<file path="src/rtl/ws2812b_pkg.sv">
// Shared types and default timing for the WS2812B receive and transmit paths.
// The receiver's optional forwarding output is enabled by defining WS2812B_FORWARD_EN.
package ws2812b_pkg;

  localparam int unsigned PIXEL_W          = 24;
  localparam int unsigned BIT_CNT_W        = 5;

  // Nominal bit timing in 100 MHz cycles, shared with the strip driver.
  localparam int unsigned T0H_CYCLES       = 40;
  localparam int unsigned T0L_CYCLES       = 85;
  localparam int unsigned T1H_CYCLES       = 80;
  localparam int unsigned T1L_CYCLES       = 45;
  localparam int unsigned RESET_CYCLES_DEF = 5000;

  typedef enum logic [1:0] {
    IDLE   = 2'd0,
    HIGH   = 2'd1,
    LOW    = 2'd2,
    RESYNC = 2'd3
  } rx_state_e;

  typedef struct packed {
    logic [7:0] g;
    logic [7:0] r;
    logic [7:0] b;
  } grb_pixel_t;

endpackage

</file>
<file path="src/rtl/ws2812b_sync_edge.sv">
// Two-flop synchronizer for the asynchronous data line, plus rise/fall detection
// on the synchronized value (edges are combinational, one cycle wide).
module ws2812b_sync_edge (
  input  logic clk,
  input  logic reset,
  input  logic din_i,
  output logic sync_o,
  output logic rise_o_c,
  output logic fall_o_c
);

  logic meta_q;
  logic sync_q;
  logic prev_q;

  always_ff @(posedge clk or posedge reset) begin
    if (reset) begin
      meta_q <= 1'b0;
      sync_q <= 1'b0;
      prev_q <= 1'b0;
    end else begin
      meta_q <= din_i;
      sync_q <= meta_q;
      prev_q <= sync_q;
    end
  end

  assign sync_o   = sync_q;
  assign rise_o_c = sync_q & ~prev_q;
  assign fall_o_c = ~sync_q & prev_q;

endmodule

</file>
<file path="src/rtl/ws2812b_receiver.sv">
// WS2812B NRZ receiver: measures each high pulse, rebuilds 24-bit GRB words,
// detects the latch gap, and flags malformed pulses. Pass-through output when
// WS2812B_FORWARD_EN is defined (first pixel of each frame stripped).
module ws2812b_receiver
  import ws2812b_pkg::*;
#(
  parameter int unsigned BIT_THRESH   = 60,
  parameter int unsigned MIN_HIGH     = 20,
  parameter int unsigned MAX_HIGH     = 120,
  parameter int unsigned RESET_CYCLES = RESET_CYCLES_DEF,
  parameter int unsigned INDEX_W      = 8
) (
  input  logic                 clk,
  input  logic                 reset,
  input  logic                 din,
  output logic [PIXEL_W-1:0]   pixelData,
  output logic                 pixelValid,
  output logic [INDEX_W-1:0]   pixelIndex,
  output logic                 frameDone,
  output logic                 bitError,
  output logic                 dout
);

  localparam int unsigned HCNT_W = $clog2(MAX_HIGH + 2);
  localparam int unsigned HLEN_W = HCNT_W + 1;
  localparam int unsigned LCNT_W = $clog2(RESET_CYCLES + 1);

  logic din_sync;
  logic din_rise_c;
  logic din_fall_c;

  ws2812b_sync_edge u_sync (
    .clk      (clk),
    .reset    (reset),
    .din_i    (din),
    .sync_o   (din_sync),
    .rise_o_c (din_rise_c),
    .fall_o_c (din_fall_c)
  );

  rx_state_e              state_q, state_d;
  logic [HCNT_W-1:0]      hcnt_q, hcnt_d;
  logic [LCNT_W-1:0]      lcnt_q, lcnt_d;
  logic [BIT_CNT_W-1:0]   bcnt_q, bcnt_d;
  logic [PIXEL_W-1:0]     shift_q, shift_d;
  logic [INDEX_W-1:0]     idx_q, idx_d;
  grb_pixel_t             pix_q, pix_d;
  logic [INDEX_W-1:0]     pindex_q, pindex_d;
  logic                   pvalid_q, pvalid_d;
  logic                   fdone_q, fdone_d;
  logic                   berr_q, berr_d;

  // Pulse width includes the cycle on which the fall is seen.
  logic [HLEN_W-1:0]      high_len;
  logic                   pulse_bad;
  logic                   bit_one;
  logic                   low_done;
  logic [PIXEL_W-1:0]     shift_next;

  assign high_len   = HLEN_W'(hcnt_q) + HLEN_W'(1);
  assign pulse_bad  = (high_len < HLEN_W'(MIN_HIGH)) || (high_len > HLEN_W'(MAX_HIGH));
  assign bit_one    = (high_len >= HLEN_W'(BIT_THRESH));
  assign low_done   = (lcnt_q == LCNT_W'(RESET_CYCLES - 1));
  assign shift_next = {shift_q[PIXEL_W-2:0], bit_one};

  always_ff @(posedge clk or posedge reset) begin
    if (reset) state_q <= IDLE;
    else       state_q <= state_d;
  end

  always_comb begin
    state_d = state_q;
    case (state_q)
      IDLE:    if (din_rise_c) state_d = HIGH;
      HIGH:    if (din_fall_c) state_d = pulse_bad ? RESYNC : LOW;
      LOW: begin
        if (din_rise_c)    state_d = HIGH;
        else if (low_done) state_d = IDLE;
      end
      RESYNC:  if (!din_sync && low_done) state_d = IDLE;
      default: state_d = IDLE;
    endcase
  end

  always_comb begin
    hcnt_d   = hcnt_q;
    lcnt_d   = lcnt_q;
    bcnt_d   = bcnt_q;
    shift_d  = shift_q;
    idx_d    = idx_q;
    pix_d    = pix_q;
    pindex_d = pindex_q;
    pvalid_d = 1'b0;
    fdone_d  = 1'b0;
    berr_d   = 1'b0;
    case (state_q)
      IDLE: begin
        if (din_rise_c) hcnt_d = '0;
      end
      HIGH: begin
        if (din_fall_c) begin
          lcnt_d = '0;
          if (pulse_bad) begin
            berr_d  = 1'b1;
            bcnt_d  = '0;
            shift_d = '0;
          end else if (bcnt_q == BIT_CNT_W'(PIXEL_W - 1)) begin
            // 24th bit: publish the word with the index it belongs to
            bcnt_d   = '0;
            shift_d  = '0;
            pix_d    = grb_pixel_t'(shift_next);
            pvalid_d = 1'b1;
            pindex_d = idx_q;
            idx_d    = (&idx_q) ? idx_q : idx_q + INDEX_W'(1);
          end else begin
            bcnt_d  = bcnt_q + BIT_CNT_W'(1);
            shift_d = shift_next;
          end
        end else if (hcnt_q != HCNT_W'(MAX_HIGH + 1)) begin
          hcnt_d = hcnt_q + HCNT_W'(1);
        end
      end
      LOW: begin
        if (din_rise_c) begin
          hcnt_d = '0;
        end else if (low_done) begin
          fdone_d  = 1'b1;
          bcnt_d   = '0;
          shift_d  = '0;
          idx_d    = '0;
          pindex_d = '0;
        end else begin
          lcnt_d = lcnt_q + LCNT_W'(1);
        end
      end
      RESYNC: begin
        if (din_sync)       lcnt_d = '0;
        else if (!low_done) lcnt_d = lcnt_q + LCNT_W'(1);
      end
      default: ;
    endcase
  end

  always_ff @(posedge clk or posedge reset) begin
    if (reset) begin
      hcnt_q   <= '0;
      lcnt_q   <= '0;
      bcnt_q   <= '0;
      shift_q  <= '0;
      idx_q    <= '0;
      pix_q    <= '0;
      pindex_q <= '0;
      pvalid_q <= 1'b0;
      fdone_q  <= 1'b0;
      berr_q   <= 1'b0;
    end else begin
      hcnt_q   <= hcnt_d;
      lcnt_q   <= lcnt_d;
      bcnt_q   <= bcnt_d;
      shift_q  <= shift_d;
      idx_q    <= idx_d;
      pix_q    <= pix_d;
      pindex_q <= pindex_d;
      pvalid_q <= pvalid_d;
      fdone_q  <= fdone_d;
      berr_q   <= berr_d;
    end
  end

  assign pixelData  = pix_q;
  assign pixelValid = pvalid_q;
  assign pixelIndex = pindex_q;
  assign frameDone  = fdone_q;
  assign bitError   = berr_q;

`ifdef WS2812B_FORWARD_EN
  // Pass decision is taken at each rise and held for the whole pulse.
  logic pass_q, pass_d;
  logic fwd_q, fwd_d;

  always_comb begin
    pass_d = pass_q;
    if (din_rise_c) pass_d = (idx_q != '0) && (state_q != RESYNC);
    fwd_d = din_sync & pass_d;
  end

  always_ff @(posedge clk or posedge reset) begin
    if (reset) begin
      pass_q <= 1'b0;
      fwd_q  <= 1'b0;
    end else begin
      pass_q <= pass_d;
      fwd_q  <= fwd_d;
    end
  end

  assign dout = fwd_q;
`else
  assign dout = 1'b0;
`endif

endmodule

</file>
<file path="config.mk">
export PLATFORM = ihp-sg13g2
export DESIGN_NAME = ws2812b_receiver
export DESIGN_NICKNAME = d
export VERILOG_FILES = /design/src/rtl/ws2812b_pkg.sv /design/src/rtl/ws2812b_sync_edge.sv /design/src/rtl/ws2812b_receiver.sv
export SDC_FILE = /design/constraint.sdc
export NUM_CORES = 1
export LEC_CHECK = 0
export ABC_AREA = 1
export BUFFER_PORTS_ARGS = -buffer_cell sg13g2_buf_2
export CELL_PAD_IN_SITES_DETAIL_PLACEMENT = 1
export CELL_PAD_IN_SITES_GLOBAL_PLACEMENT = 1
export CORE_MARGIN = 30
export CORE_UTILIZATION = 42
export DETAILED_ROUTE_END_ITERATION = 6
export PLACE_DENSITY_LB_ADDON = 0.08
export SYNTH_ARGS = -nofsm -noshare
export SYNTH_HDL_FRONTEND = slang
export SYNTH_SLANG_ARGS = --single-unit
</file>
<file path="constraint.sdc">
create_clock -name clk -period 2.5 [get_ports clk]
set_input_delay 0.5 -clock clk [delete_from_list [all_inputs] [get_ports clk]]
set_output_delay 0.5 -clock clk [all_outputs]
set_load 0.01 [all_outputs]
</file>
---- After elaboration in Yosys (flattened, before gate mapping) ----
Cells that the tools add are included.
storage, ports and cells
  flip-flop bits (word level) ............. 96
  output and inout bits ................... 36
operators by class
  multiplexer cells ....................... 49
  reduce and logical (&&, ||, !) cells .... 16
  bitwise operators ....................... 5
  magnitude comparators ................... 3
  equality and inequality tests ........... 18
  add/sub/neg operators ................... 5
operators by type and width
  operator                 number
  $mux W23                 5
  $mux W8                  9
  $mux W13                 4
  $pmux W23 S2             1
  $pmux W13 S3             1
  $pmux W8 S2              2
  $mux W5                  5
  $mux W7                  3
  $ne A2 B2 Y1 const B     10
  $reduce_and A4 Y1        4
  $pmux W7 S2              1
  $add A13 B1 Y13 const B  1
  $eq A13 B13 Y1 const B   1
  $mux W1                  11
  $mux W2                  5
  $pmux W5 S2              1
  $add A7 B1 Y8 const B    1
  $add A8 B1 Y8 const B    1
  $ge A8 B6 Y1 const B     1
  $gt A8 B7 Y1 const B     1
  $lt A8 B5 Y1 const B     1
  $pmux W2 S4              1
  $reduce_and A8 Y1        1
  $add A7 B1 Y7 const B    1
  19 further kinds         24

---- Logic depth before layout (Yosys ltp) ----
Gate-level depths: netlist (run 1).
  depth after elaboration ................. 6
  mapped depth ............................ 12
  depth with buffers taken out ............ 11

---- Modules after synthesis ----
A second synthesis (run 1) with hierarchy kept.
unflattened totals
  cells, all modules ...................... 513
  area total of the unflattened synthesis .. 8295.3 um2
by module, submodules not included
  module             cells an instance  area an instance (um2)  instances  seq. area each (um2)
  ws2812b_receiver   505                8106.6                  1          4556.0
  ws2812b_sync_edge  8                  188.7                   1          147.0

---- Least setup slack after synthesis (run 1) ----
No wires, ideal clock.
  path type ............................... register to register
  start ................................... register hcnt_q[2]
  end ..................................... register shift_q[0]
  path slack .............................. 1.207 ns
  clock period less this slack ............ 1.293 ns
  stages on the path, launching flop included .. 12
  library setup time ...................... 0.127 ns
  data required time ...................... 2.373 ns
  arrival time ............................ 1.166 ns
  cell sequence ........................... dfrbpq_1 -> nand3_1 -> nor2_2 -> xnor2_1 -> nand2_2 -> a21oi_2 -> inv_2 -> nor2_2 -> nand3b_1 -> buf_4 -> buf_8 -> o21ai_1
on the way
  cells in the longest elaborated chain, start to end .. 6
  elaborated cells between the ends (all ways) .. 9
RTL lines
  item                                                   line                                             RTL
  start, declared                                        ws2812b_receiver.sv:42                           logic [HCNT_W-1:0] hcnt_q, hcnt_d;
  start signal, assigned                                 ws2812b_receiver.sv:157                          hcnt_q <= hcnt_d;
  $add A7 B1 Y8 *                                        ws2812b_receiver.sv:60                           assign high_len = HLEN_W'(hcnt_q) + HLEN_W'(1);
  $ge A8 B6 Y1, or another cell as far along             ws2812b_receiver.sv:62                           assign bit_one = (high_len >= HLEN_W'(BIT_THRESH));
  $mux W23 / $logic_or A1 B1 Y1 (equally long branches)  ws2812b_receiver.sv:107, ws2812b_receiver.sv:61
  $mux W23 *                                             ws2812b_receiver.sv:103                          if (pulse_bad) begin
  $mux W23 *                                             ws2812b_receiver.sv:101                          if (din_fall_c) begin
  $pmux W23 S2 *                                         ws2812b_receiver.sv:96                           case (state_q)
  end signal, assigned                                   ws2812b_receiver.sv:160                          shift_q <= shift_d;
  end, declared                                          ws2812b_receiver.sv:45                           logic [PIXEL_W-1:0] shift_q, shift_d;
Every way passes the cells marked *; elsewhere a longest branch is shown, timed or not. The select of a mux whose other input is x is not followed.
A chain may end at the register's enable or synchronous reset.

---- Worst setup path after layout (run 1) ----
  start ................................... register lcnt_q[6]
  end ..................................... register shift_q[13]
on the way
  cells in the longest elaborated chain, start to end .. 3
RTL lines
  item                         line                     RTL
  start, declared              ws2812b_receiver.sv:43   logic [LCNT_W-1:0] lcnt_q, lcnt_d;
  start signal, assigned       ws2812b_receiver.sv:158  lcnt_q <= lcnt_d;
  $eq A13 B13 Y1               ws2812b_receiver.sv:63   assign low_done = (lcnt_q == LCNT_W'(RESET_CYCLES - 1));
  $ne A2 B2 Y1 (no line)       n/a
  $reduce_and A4 Y1 (no line)  n/a
Every way passes these cells.

==> flow_metrics.env, run 1 <==
export IMPL_fin_crit_sh_pct=74.0
export IMPL_regToRegEndpoint="shift_q[13]"
export IMPL_die_area_sq_mm=0.0386
export IMPL_cp_depth=11
export IMPL_core_rowCount=36
export IMPL_syn_nets=479
export IMPL_worstRegToRegCells=11
export IMPL_hold_ws_ns=0.195
export IMPL_cpPeakStageDelay_ns=0.21
export IMPL_crit_start="lcnt_q[6]"
export IMPL_cp_slowest_cell="dfrbpq_1"
export IMPL_synth_simple_area_share_pct=20.0
export IMPL_crit_reg2reg_launch="lcnt_q[6]"
export IMPL_core_sq_mm=0.0185
export IMPL_cts_hold_buffers=0
export IMPL_grtUsageTotal_pct=4.76
export IMPL_drc_errors=0
export IMPL_syn_inst=476
export IMPL_grt_pass1_vias=3523
export IMPL_gp_congestion=0.494
export IMPL_cp_top_family="simple AND/OR/NAND/NOR gates"
export IMPL_vias_per_cell=5.97
export IMPL_vdd_ir_drop_max_uv=2640
export IMPL_r2r_setup_slack_ns=0.65
export IMPL_cts_root_buf="buf_4"
export IMPL_ctsLongestPathBuffers=2
export IMPL_first_iter_violations=130
export IMPL_synth_area_sq_mm=0.00781
export IMPL_final_cell_mix="nand2_1, dfrbpq_1, o21ai_1, inv_1, buf_2"
export IMPL_clkLatencyLatePin_ns=0.35
export IMPL_p_leak_nw=605
export IMPL_numCtsBuffers=17
export IMPL_worstPathRequired_ns=2.71
export IMPL_synth_seq_cells=96
export IMPL_syn_area_per_cell_sq_um=16.4
export IMPL_fanout_violations=1
export IMPL_drv_cap=0
export IMPL_start_util_pct=42.3
export IMPL_dp_cells=533
export IMPL_tns_ns=0
export IMPL_wire_per_inst_um=24.1
export IMPL_crit_top_cell="buf_1"
export IMPL_post_dp_hpwl_um=10300
export IMPL_die_w_um=196
export IMPL_synth_distinct_cells=28
export IMPL_power_density_mw_per_mm2=411
export IMPL_min_path_type="reg2reg"
export IMPL_post_cts_resized=0
export IMPL_antennaDiodeCount=0
export IMPL_area_delta_synth_final_pct=10.3
export IMPL_path_buf_inv=3
export IMPL_slew_limit_headroom_pct=84.1
export IMPL_start_kind="flop"
export IMPL_h_tree_depth=4
export IMPL_post_cts_setup_buffers=0
export IMPL_drt_total_wl_um=13300
export IMPL_status="finished with violations"
export IMPL_layout_commonest_cell="nand2_1"
export IMPL_finalMaxSlewViolations=0
export IMPL_io_pins=39
export IMPL_clock_sinks=96
export IMPL_fill_cells=1276
export IMPL_critPathArrivalTime_ns=2.06
export IMPL_synth_compound_area_share_pct=11.2
export IMPL_synth_warnings=1
export IMPL_ys_seq_area_share_pct=60.2
export IMPL_grt_max_degree=17
export IMPL_drive_gt1_share_pct=12.2
export IMPL_cp_end_kind="flop"
export IMPL_fin_skew_ns=0.00537
export IMPL_ant_nets=0
export IMPL_crit_chain="nor4_1 -> nor2b_1 -> nand2_1 -> nor2_2 -> nand2b_1 -> nand2_2 -> buf_1 -> nand3b_1 -> buf_1 -> buf_1 -> o21ai_1"
export IMPL_endpoint="shift_q[13]"
export IMPL_rsz0062_at_grt="no"
export IMPL_synthXorXnorAreaFrac_pct=1.49
export IMPL_path_clk_slew_ns=0.04
export IMPL_cts_tree="done"
export IMPL_finalSetupViolations=0
export IMPL_antenna_found_initial=0
export IMPL_via_count=3281
export IMPL_crit_fanout=8
export IMPL_tapCellCount=0
export IMPL_tightest_slew_ns=0.398
export IMPL_first_pass_iters=4
export IMPL_portBuffers=37
export IMPL_synth_mux_area_share_pct=0.232
export IMPL_die_h_um=196
export IMPL_fin_cells=550
export IMPL_finalHoldViolations=0
export IMPL_grt_overflow=0
export IMPL_crit_type="reg2reg"
export IMPL_violations="fanout limit"
export IMPL_nets=555
export IMPL_synth_comb_area_leader="simple AND/OR/NAND/NOR gates"
export IMPL_min_period_ns=1.85
export IMPL_timing_fmax_ghz=0.540
export IMPL_grt_first_pass_wirelength_um=21500
[worst min path at each step]
stage / cells past startpoint / endpoint / from / slack [ns]
2_1_floorplan: 0 / u_sync.sync_o / u_sync.meta_q / 0.18
3_3_place_gp: 0 / u_sync.sync_o / u_sync.meta_q / 0.19
3_5_place_dp: 0 / u_sync.sync_o / u_sync.meta_q / 0.19
4_1_cts: 0 / u_sync.sync_o / u_sync.meta_q / 0.20
5_1_grt: 0 / u_sync.sync_o / u_sync.meta_q / 0.20
6_report: 0 / u_sync.sync_o / u_sync.meta_q / 0.19
[cells by family (layout without fill, tap and decap cells)]
logic type | after synthesis | in the layout
other | 1 | 1
and+or+nand+nor | 195 | 195
AOI/OAI and AO/OA | 95 | 95
muxes | 1 | 1
xor gates and xnor gates | 8 | 8
buffers and inverters | 80 | 154
DFF | 96 | 96
[per-stage QoR]
step / cell area, sq um / total power [W] / util, % / setup WS [ns]
floorplan: 7810 / 0.00258 / - / 0.137
global placement: 8230 / 0.00271 / 44.5 / 0.704
detailed placement: 8230 / 0.00273 / 44.5 / 0.651
CTS: 8620 / 0.00358 / 46.6 / 0.651
global route: 8620 / 0.00370 / 46.6 / 0.462
finish: 8620 / 0.00355 / 46.6 / 0.649
[cells in the mapped netlist]
cell type  count  area (sq um)
nand2_1      115           835
a22oi_1        3          32.5
xor2_1         3          43.5
buf_4          4          58.1
tielo          1          7.26
dfrbpq_1      96          4700
mux2_1         1          18.1
buf_8          2          47.2
a21oi_2        1          14.5
nand2_2        3          32.7
nand3_1       19           172
inv_1         64           348
nor2_2         5          54.4
nor2_1        18           131
o21ai_1       79           717
nor2b_1        8          72.6
nor4_1         3          32.7
nand3b_1       1          12.7
and4_1         1          14.5
inv_2          2          14.5
a21oi_1       12           109
nor3_1        17           154
nand4_1        3          32.7
and2_1         1          9.07
nand2b_1       1          9.07
buf_2          4          36.3
buf_1          4          29.0
xnor2_1        5          72.6
[state kept, by name, indices dropped and copies added, names as in the netlist]
register,flops
pixelIndex,8
bcnt_q,5
u_sync.meta_q,1
hcnt_q,7
lcnt_q,13
frameDone,1
state_q,2
u_sync.sync_o,1
pixelData,24
u_sync.prev_q,1
idx_q,8
shift_q,23
pixelValid,1
bitError,1
[metal layers]
metal,routed length [um],track usage [%],up-vias
Metal4,34,0,0
Metal2,7510,11.9,1504
Metal3,5730,7.62,13
Metal5,0,0,-
Metal1,-,-,1764
[power by group]
group | switching (W) | internal [W] | total, W
Clock | 0.000366 | 0.000483 | 0.000850
Sequential | 0.0000551 | 0.00221 | 0.00227
Combinational | 0.000306 | 0.000122 | 0.000427
[area by class of cell]
cell class / count / area [sq um] / area share, %
tie: 1 / 7.26 / 0.0842
sequential: 96 / 4700 / 54.6
inverter: 66 / 363 / 4.21
clock buffer: 17 / 392 / 4.55
timing repair buffer: 71 / 586 / 6.80
multi-input combinational: 299 / 2570 / 29.8
Power figures use the tool's default switching activity.
==> inputs of run 2 (changes only) <==
--- a/config.mk
+++ b/config.mk
@@ -5,12 +5,12 @@
 export SDC_FILE = /design/constraint.sdc
 export NUM_CORES = 1
 export LEC_CHECK = 0
-export ABC_AREA = 1
+export ABC_AREA = 0
 export BUFFER_PORTS_ARGS = -buffer_cell sg13g2_buf_2
 export CELL_PAD_IN_SITES_DETAIL_PLACEMENT = 1
 export CELL_PAD_IN_SITES_GLOBAL_PLACEMENT = 1
 export CORE_MARGIN = 30
-export CORE_UTILIZATION = 42
+export CORE_UTILIZATION = 48
 export DETAILED_ROUTE_END_ITERATION = 6
 export PLACE_DENSITY_LB_ADDON = 0.08
 export SYNTH_ARGS = -nofsm -noshare
==> constraint.sdc (replaced) <==
create_clock -name clk -period 1.9 [get_ports clk]
set_input_delay 0.38 -clock clk [delete_from_list [all_inputs] [get_ports clk]]
set_output_delay 0.38 -clock clk [all_outputs]
set_load 0.01 [all_outputs]
==> run 2 against run 1 <==
Effect of this change: the run still ends with fanout limit unresolved; sequential share of layout area is essentially flat; synthesized cell count fell by 13%; sequential cell count did not move; core utilization grew 7.7 points.
==> flow_metrics.env, run 2 <==
export IMPL_preCtsSetupSlack_ns=0.286
export IMPL_die_area_sq_mm=0.0352
export IMPL_antenna_found_initial=0
export IMPL_numCtsBuffers=17
export IMPL_sw_frac_of_total_pct=16.5
export IMPL_synth_seq_cells=96
export IMPL_first_pass_iters=4
export IMPL_min_path_type="in2reg"
export IMPL_drt_total_wl_um=12800
export IMPL_slew_limit_headroom_pct=85.3
export IMPL_violations="fanout limit"
export IMPL_die_h_um=188
export IMPL_crit_start="hcnt_q[0]"
export IMPL_cts_root_buf="buf_4"
export IMPL_io_pins=39
export IMPL_layout_commonest_cell="dfrbpq_1"
export IMPL_synth_top_area_share_pct=60.2
export IMPL_yosys_area_top_type="dfrbpq_1"
export IMPL_synthTopCellsByArea="dfrbpq_1, mux2_1, o21ai_1"
export IMPL_hold_depth=1
export IMPL_grt_overflow=0
export IMPL_cts_hold_buffers=0
export IMPL_via_count=3073
export IMPL_area_delta_synth_final_pct=10.2
export IMPL_finalMaxSlewViolations=0
export IMPL_drive_gt1_share_pct=12.2
export IMPL_crit_chain="a21oi_1 -> a221oi_1 -> and3_1 -> buf_1 -> buf_1 -> a22oi_1 -> inv_1"
export IMPL_core_rowCount=33
export IMPL_tapCellCount=0
export IMPL_syn_nets=419
export IMPL_crit_reg2reg_launch="hcnt_q[0]"
export IMPL_vdd_ir_drop_max_uv=2950
export IMPL_drc_errors=0
export IMPL_first_iter_violations=137
export IMPL_cp_top_family="compound AO/OA/AOI/OAI gates"
export IMPL_ant_nets=0
export IMPL_antennaDiodeCount=0
export IMPL_fin_ws_ns=0.283
export IMPL_crit_top_cell="buf_1"
export IMPL_clkLatencyLatePin_ns=0.34
export IMPL_core_sq_mm=0.0159
export IMPL_drv_cap=0
export IMPL_portBuffers=37
export IMPL_p_leak_nw=452
export IMPL_ctsLongestPathBuffers=2
export IMPL_r2r_setup_slack_ns=0.28
export IMPL_fin_crit_sh_pct=85.1
export IMPL_p_seq_share_pct=68.0
export IMPL_path_clk_slew_ns=0.04
export IMPL_grt_max_degree=17
export IMPL_start_util_pct=49.3
export IMPL_critPathArrivalTime_ns=1.83
export IMPL_worstRegToRegCells=7
export IMPL_grt_first_pass_wirelength_um=20800
export IMPL_p_comb_share_pct=6.4
export IMPL_p_sw_w=0.000711
export IMPL_synth_warnings=1
export IMPL_status="finished with violations"
export IMPL_worstPathRequired_ns=2.12
export IMPL_min_to="u_sync.meta_q"
export IMPL_crit_type="reg2reg"
export IMPL_ys_flop_type="dfrbpq_1"
export IMPL_vias_per_cell=6.26
export IMPL_synth_distinct_cells=29
export IMPL_fin_util_pct=54.3
export IMPL_post_cts_setup_buffers=0
export IMPL_path_buf_inv=3
export IMPL_timing_fmax_ghz=0.618
export IMPL_wire_per_inst_um=26.0
export IMPL_post_cts_resized=0
export IMPL_post_dp_hpwl_um=9860
export IMPL_hp_start="din"
export IMPL_fin_skew_ns=0.00460
export IMPL_fanout_violations=1
export IMPL_min_period_ns=1.62
export IMPL_grtUsageTotal_pct=5.00
export IMPL_synth_common_cells="dfrbpq_1, o21ai_1, nand2_1"
export IMPL_cpPeakStageDelay_ns=0.35
export IMPL_ys_seq_area_share_pct=60.2
export IMPL_die_w_um=188
export IMPL_largest_reg_flops=24
export IMPL_clock_sinks=96
export IMPL_intPower_w=0.00360
export IMPL_cp_slowest_cell="a221oi_1"
export IMPL_gp_congestion=0.491
export IMPL_power_density_mw_per_mm2=500
export IMPL_regToRegEndpoint="shift_q[12]"
export IMPL_syn_inst=416
export IMPL_tightest_slew_ns=0.368
export IMPL_final_cell_mix="dfrbpq_1, o21ai_1, nand2_1, buf_1, buf_2"
export IMPL_clockPowerShare_pct=25.6
export IMPL_h_tree_depth=4
export IMPL_grt_pass1_vias=3303
export IMPL_cp_end_kind="flop"
export IMPL_finalHoldViolations=0
export IMPL_synth_most_common_cell="dfrbpq_1"
export IMPL_start_kind="flop"
export IMPL_syn_area_per_cell_sq_um=18.8
export IMPL_synth_area_sq_mm=0.00782
export IMPL_nets=496
export IMPL_finalSetupViolations=0
export IMPL_crit_fanout=8
export IMPL_tns_ns=0
export IMPL_cts_tree="done"
export IMPL_rsz0062_at_grt="no"
[run 2: cell count changes after synthesis, sizes merged, moves of 8 or more]
cell / delta
a21o: +8
a22oi: +21
and2: +12
buf: +9
inv: -26
mux2: +23
nand2: -77
nor3: -12
o21ai: -34
[run 2: routing by layer]
metal / routed length (um) / global-route usage, %
Metal5: 0 / 0
Metal2: 7240 / 12.8
Metal3: 5440 / 7.73
Metal4: 89 / 0
[run 2: how the worst max path moves through the flow]
| stage | endpoint | slack, ns | cells past startpoint |
|---|---|---|---|
| floorplan | bcnt_q[0] | 0.47 | 1 |
| global placement | idx_q[1] | 0.38 | 7 |
| detailed placement | shift_q[12] | 0.29 | 7 |
| CTS | shift_q[12] | 0.27 | 7 |
| global route | idx_q[1] | 0.14 | 7 |
| finish | shift_q[12] | 0.28 | 7 |
[run 2: layout make-up]
type                            count  area [sq um]
Inverter                           40           220
Clock buffer                       17           392
Tie cell                            1          7.26
Fill cell                        1020          7250
Sequential cell                    96          4700
Multi-Input combinational cell    256          2630
Timing Repair Buffer               81           660
[run 2: power groups by stage]
stage,Sequential (W),Combinational (W),Clock (W)
after floorplan,0.00295,0.000205,0
after global placement,0.00296,0.000266,0
after detailed placement,0.00296,0.000279,0
after CTS,0.00293,0.000280,0.00114
after global routing,0.00294,0.000315,0.00120
final,0.00293,0.000275,0.00110
[run 2: cell families after synthesis]
group / Yosys count / share of synthesized area [%]
flip-flops: 96 / 60.2
buffers and inverters: 63 / 6.06
XOR/XNOR: 9 / 1.67
multiplexers: 24 / 5.57
AO/OA/AOI/OAI: 93 / 11.9
AND/OR/NAND/NOR: 130 / 14.5
other: 1 / 0.0928
[run 2: through the flow]
stage	hold slack [ns]	cells	cell area (sq um)	total power (W)
after floorplan	0.184	416	7820	0.00315
after global routing	0.0980	491	8620	0.00446
after CTS	0.113	491	8620	0.00435
final	0.127	491	8620	0.00431
after detailed placement	0.187	474	8220	0.00324
after global placement	0.185	474	8220	0.00322
==> inputs of run 3 (changes only) <==
--- a/config.mk
+++ b/config.mk
@@ -12,7 +12,7 @@
 export CORE_MARGIN = 30
 export CORE_UTILIZATION = 48
 export DETAILED_ROUTE_END_ITERATION = 6
-export PLACE_DENSITY_LB_ADDON = 0.08
+export PLACE_DENSITY = 0.92
 export SYNTH_ARGS = -nofsm -noshare
 export SYNTH_HDL_FRONTEND = slang
 export SYNTH_SLANG_ARGS = --single-unit
==> run 3 against run 2 <==
Effect of this change: setup slack worse by 0.080 ns; first-iteration DRC count is 3.6% higher; fmax is 4.7% lower; the run still ends with fanout limit unresolved; largest cell class unchanged; largest power group unchanged; cell area is 0.55% lower; critical endpoint is now shift_q[15]; via count is 4.8% higher; register-to-register slack worse by 0.08 ns; sequential power hardly changed; die area stayed put; non-clock buffer count is 9 lower.
==> flow_metrics.env, run 3 (synthesis gave the netlist of run 2 again) <==
export IMPL_status="finished with violations"
export IMPL_violations="fanout limit"
export IMPL_hold_ws_ns=0.134
export IMPL_numCtsBuffers=17
export IMPL_area_delta_synth_final_pct=9.61
export IMPL_fin_util_pct=54.0
export IMPL_gp_congestion=0.490
export IMPL_regToRegEndpoint="shift_q[15]"
export IMPL_nets=487
export IMPL_drv_cap=0
export IMPL_hp_start="din"
export IMPL_via_count=3221
export IMPL_io_pins=39
export IMPL_crit_fanout=8
export IMPL_slew_limit_headroom_pct=86.5
export IMPL_largest_reg_flops=24
export IMPL_grt_first_pass_wirelength_um=23100
export IMPL_p_comb_share_pct=6.4
export IMPL_tns_ns=0
export IMPL_power_density_mw_per_mm2=506
export IMPL_min_path_type="in2reg"
export IMPL_worstRegToRegCells=8
export IMPL_cts_tree="done"
export IMPL_intPower_w=0.00360
export IMPL_ant_nets=0
export IMPL_tapCellCount=0
export IMPL_hold_depth=1
export IMPL_layout_commonest_cell="dfrbpq_1"
export IMPL_grtUsageTotal_pct=5.59
export IMPL_fanout_violations=1
export IMPL_drt_total_wl_um=14400
export IMPL_finalSetupViolations=0
export IMPL_clockPowerShare_pct=25.8
export IMPL_wire_per_inst_um=29.9
export IMPL_final_cell_mix="dfrbpq_1, o21ai_1, buf_2, nand2_1, inv_1"
export IMPL_start_kind="flop"
export IMPL_antennaDiodeCount=0
export IMPL_die_h_um=188
export IMPL_post_dp_hpwl_um=10700
export IMPL_clkLatencyLatePin_ns=0.33
export IMPL_post_cts_resized=0
export IMPL_die_area_sq_mm=0.0352
export IMPL_tightest_slew_ns=0.337
export IMPL_min_period_ns=1.70
export IMPL_portBuffers=37
export IMPL_start_util_pct=49.3
export IMPL_h_tree_depth=4
export IMPL_rsz0062_at_grt="no"
export IMPL_grt_overflow=0
export IMPL_core_sq_mm=0.0159
export IMPL_cts_hold_buffers=0
export IMPL_cp_end_kind="flop"
export IMPL_antenna_found_initial=0
export IMPL_p_seq_share_pct=67.9
export IMPL_critPathArrivalTime_ns=1.91
export IMPL_min_to="u_sync.meta_q"
export IMPL_drive_gt1_share_pct=13.3
export IMPL_first_pass_iters=4
export IMPL_ctsLongestPathBuffers=2
export IMPL_fin_crit_sh_pct=89.3
export IMPL_finalMaxSlewViolations=0
export IMPL_crit_start="hcnt_q[0]"
export IMPL_crit_reg2reg_launch="hcnt_q[0]"
export IMPL_worstPathRequired_ns=2.11
export IMPL_fin_skew_ns=0.00299
export IMPL_p_sw_w=0.000737
export IMPL_sw_frac_of_total_pct=17.0
export IMPL_crit_type="reg2reg"
export IMPL_finalHoldViolations=0
export IMPL_core_rowCount=33
export IMPL_cts_root_buf="buf_4"
export IMPL_vdd_ir_drop_max_uv=5700
export IMPL_post_cts_setup_buffers=0
export IMPL_timing_fmax_ghz=0.589
export IMPL_clock_sinks=96
export IMPL_p_total_w=0.00433
export IMPL_drc_errors=0
export IMPL_fill_cells=1017
export IMPL_path_clk_slew_ns=0.04
export IMPL_grt_pass1_vias=3387
export IMPL_first_iter_violations=142
export IMPL_grt_max_degree=17
export IMPL_r2r_setup_slack_ns=0.20
export IMPL_p_leak_nw=452
export IMPL_vias_per_cell=6.68
export IMPL_die_w_um=188
run 3: critical path: stages (launching register included):
cell and delay (ns):
dfrbpq_1 0.26, a21oi_1 0.14, a221oi_1 0.24, buf_1 0.21
and3_1 0.17, buf_1 0.18, buf_1 0.21, a22oi_1 0.13
inv_1 0.06
run 3: metrics by stage:
stage	worst slack, ns	instance area (sq um)	cells
after floorplan	0.473	7820	416
after global placement	0.408	8180	465
after detailed placement	0.244	8180	465
after CTS	0.216	8570	482
after global routing	0.0444	8570	482
final	0.203	8570	482
run 3: cell type report:
type / count / area (sq um) / share of cell area (%)
clock buffers: 17 / 392 / 4.57
tie cells: 1 / 7.26 / 0.0847
multi-input cells: 256 / 2630 / 30.7
inverters: 40 / 220 / 2.56
repair buffers: 72 / 613 / 7.16
flip-flops and latches: 96 / 4700 / 54.9
run 3: power groups by stage:
stage | clock network, W | registers [W] | logic, W
global route | 0.00121 | 0.00295 | 0.000313
detailed placement | 0 | 0.00297 | 0.000277
floorplan | 0 | 0.00295 | 0.000205
global placement | 0 | 0.00296 | 0.000255
finish | 0.00112 | 0.00294 | 0.000277
CTS | 0.00114 | 0.00294 | 0.000281
run 3: worst max path at each step:
| stage | endpoint | slack [ns] |
|---|---|---|
| 6_report | shift_q[15] | 0.20 |
| 5_1_grt | shift_q[18] | 0.04 |
| 4_1_cts | shift_q[15] | 0.22 |
| 3_5_place_dp | shift_q[18] | 0.24 |
| 3_3_place_gp | shift_q[9] | 0.41 |
| 2_1_floorplan | bcnt_q[0] | 0.47 |
run 3: routing by layer:
layer | GRT usage (%) | up-vias | wire (um)
Metal4 | 0.0744 | 0 | 320
Metal1 | - | 1621 | -
Metal5 | 0 | - | 0
Metal2 | 15.5 | 1542 | 8550
Metal3 | 7.67 | 58 | 5560
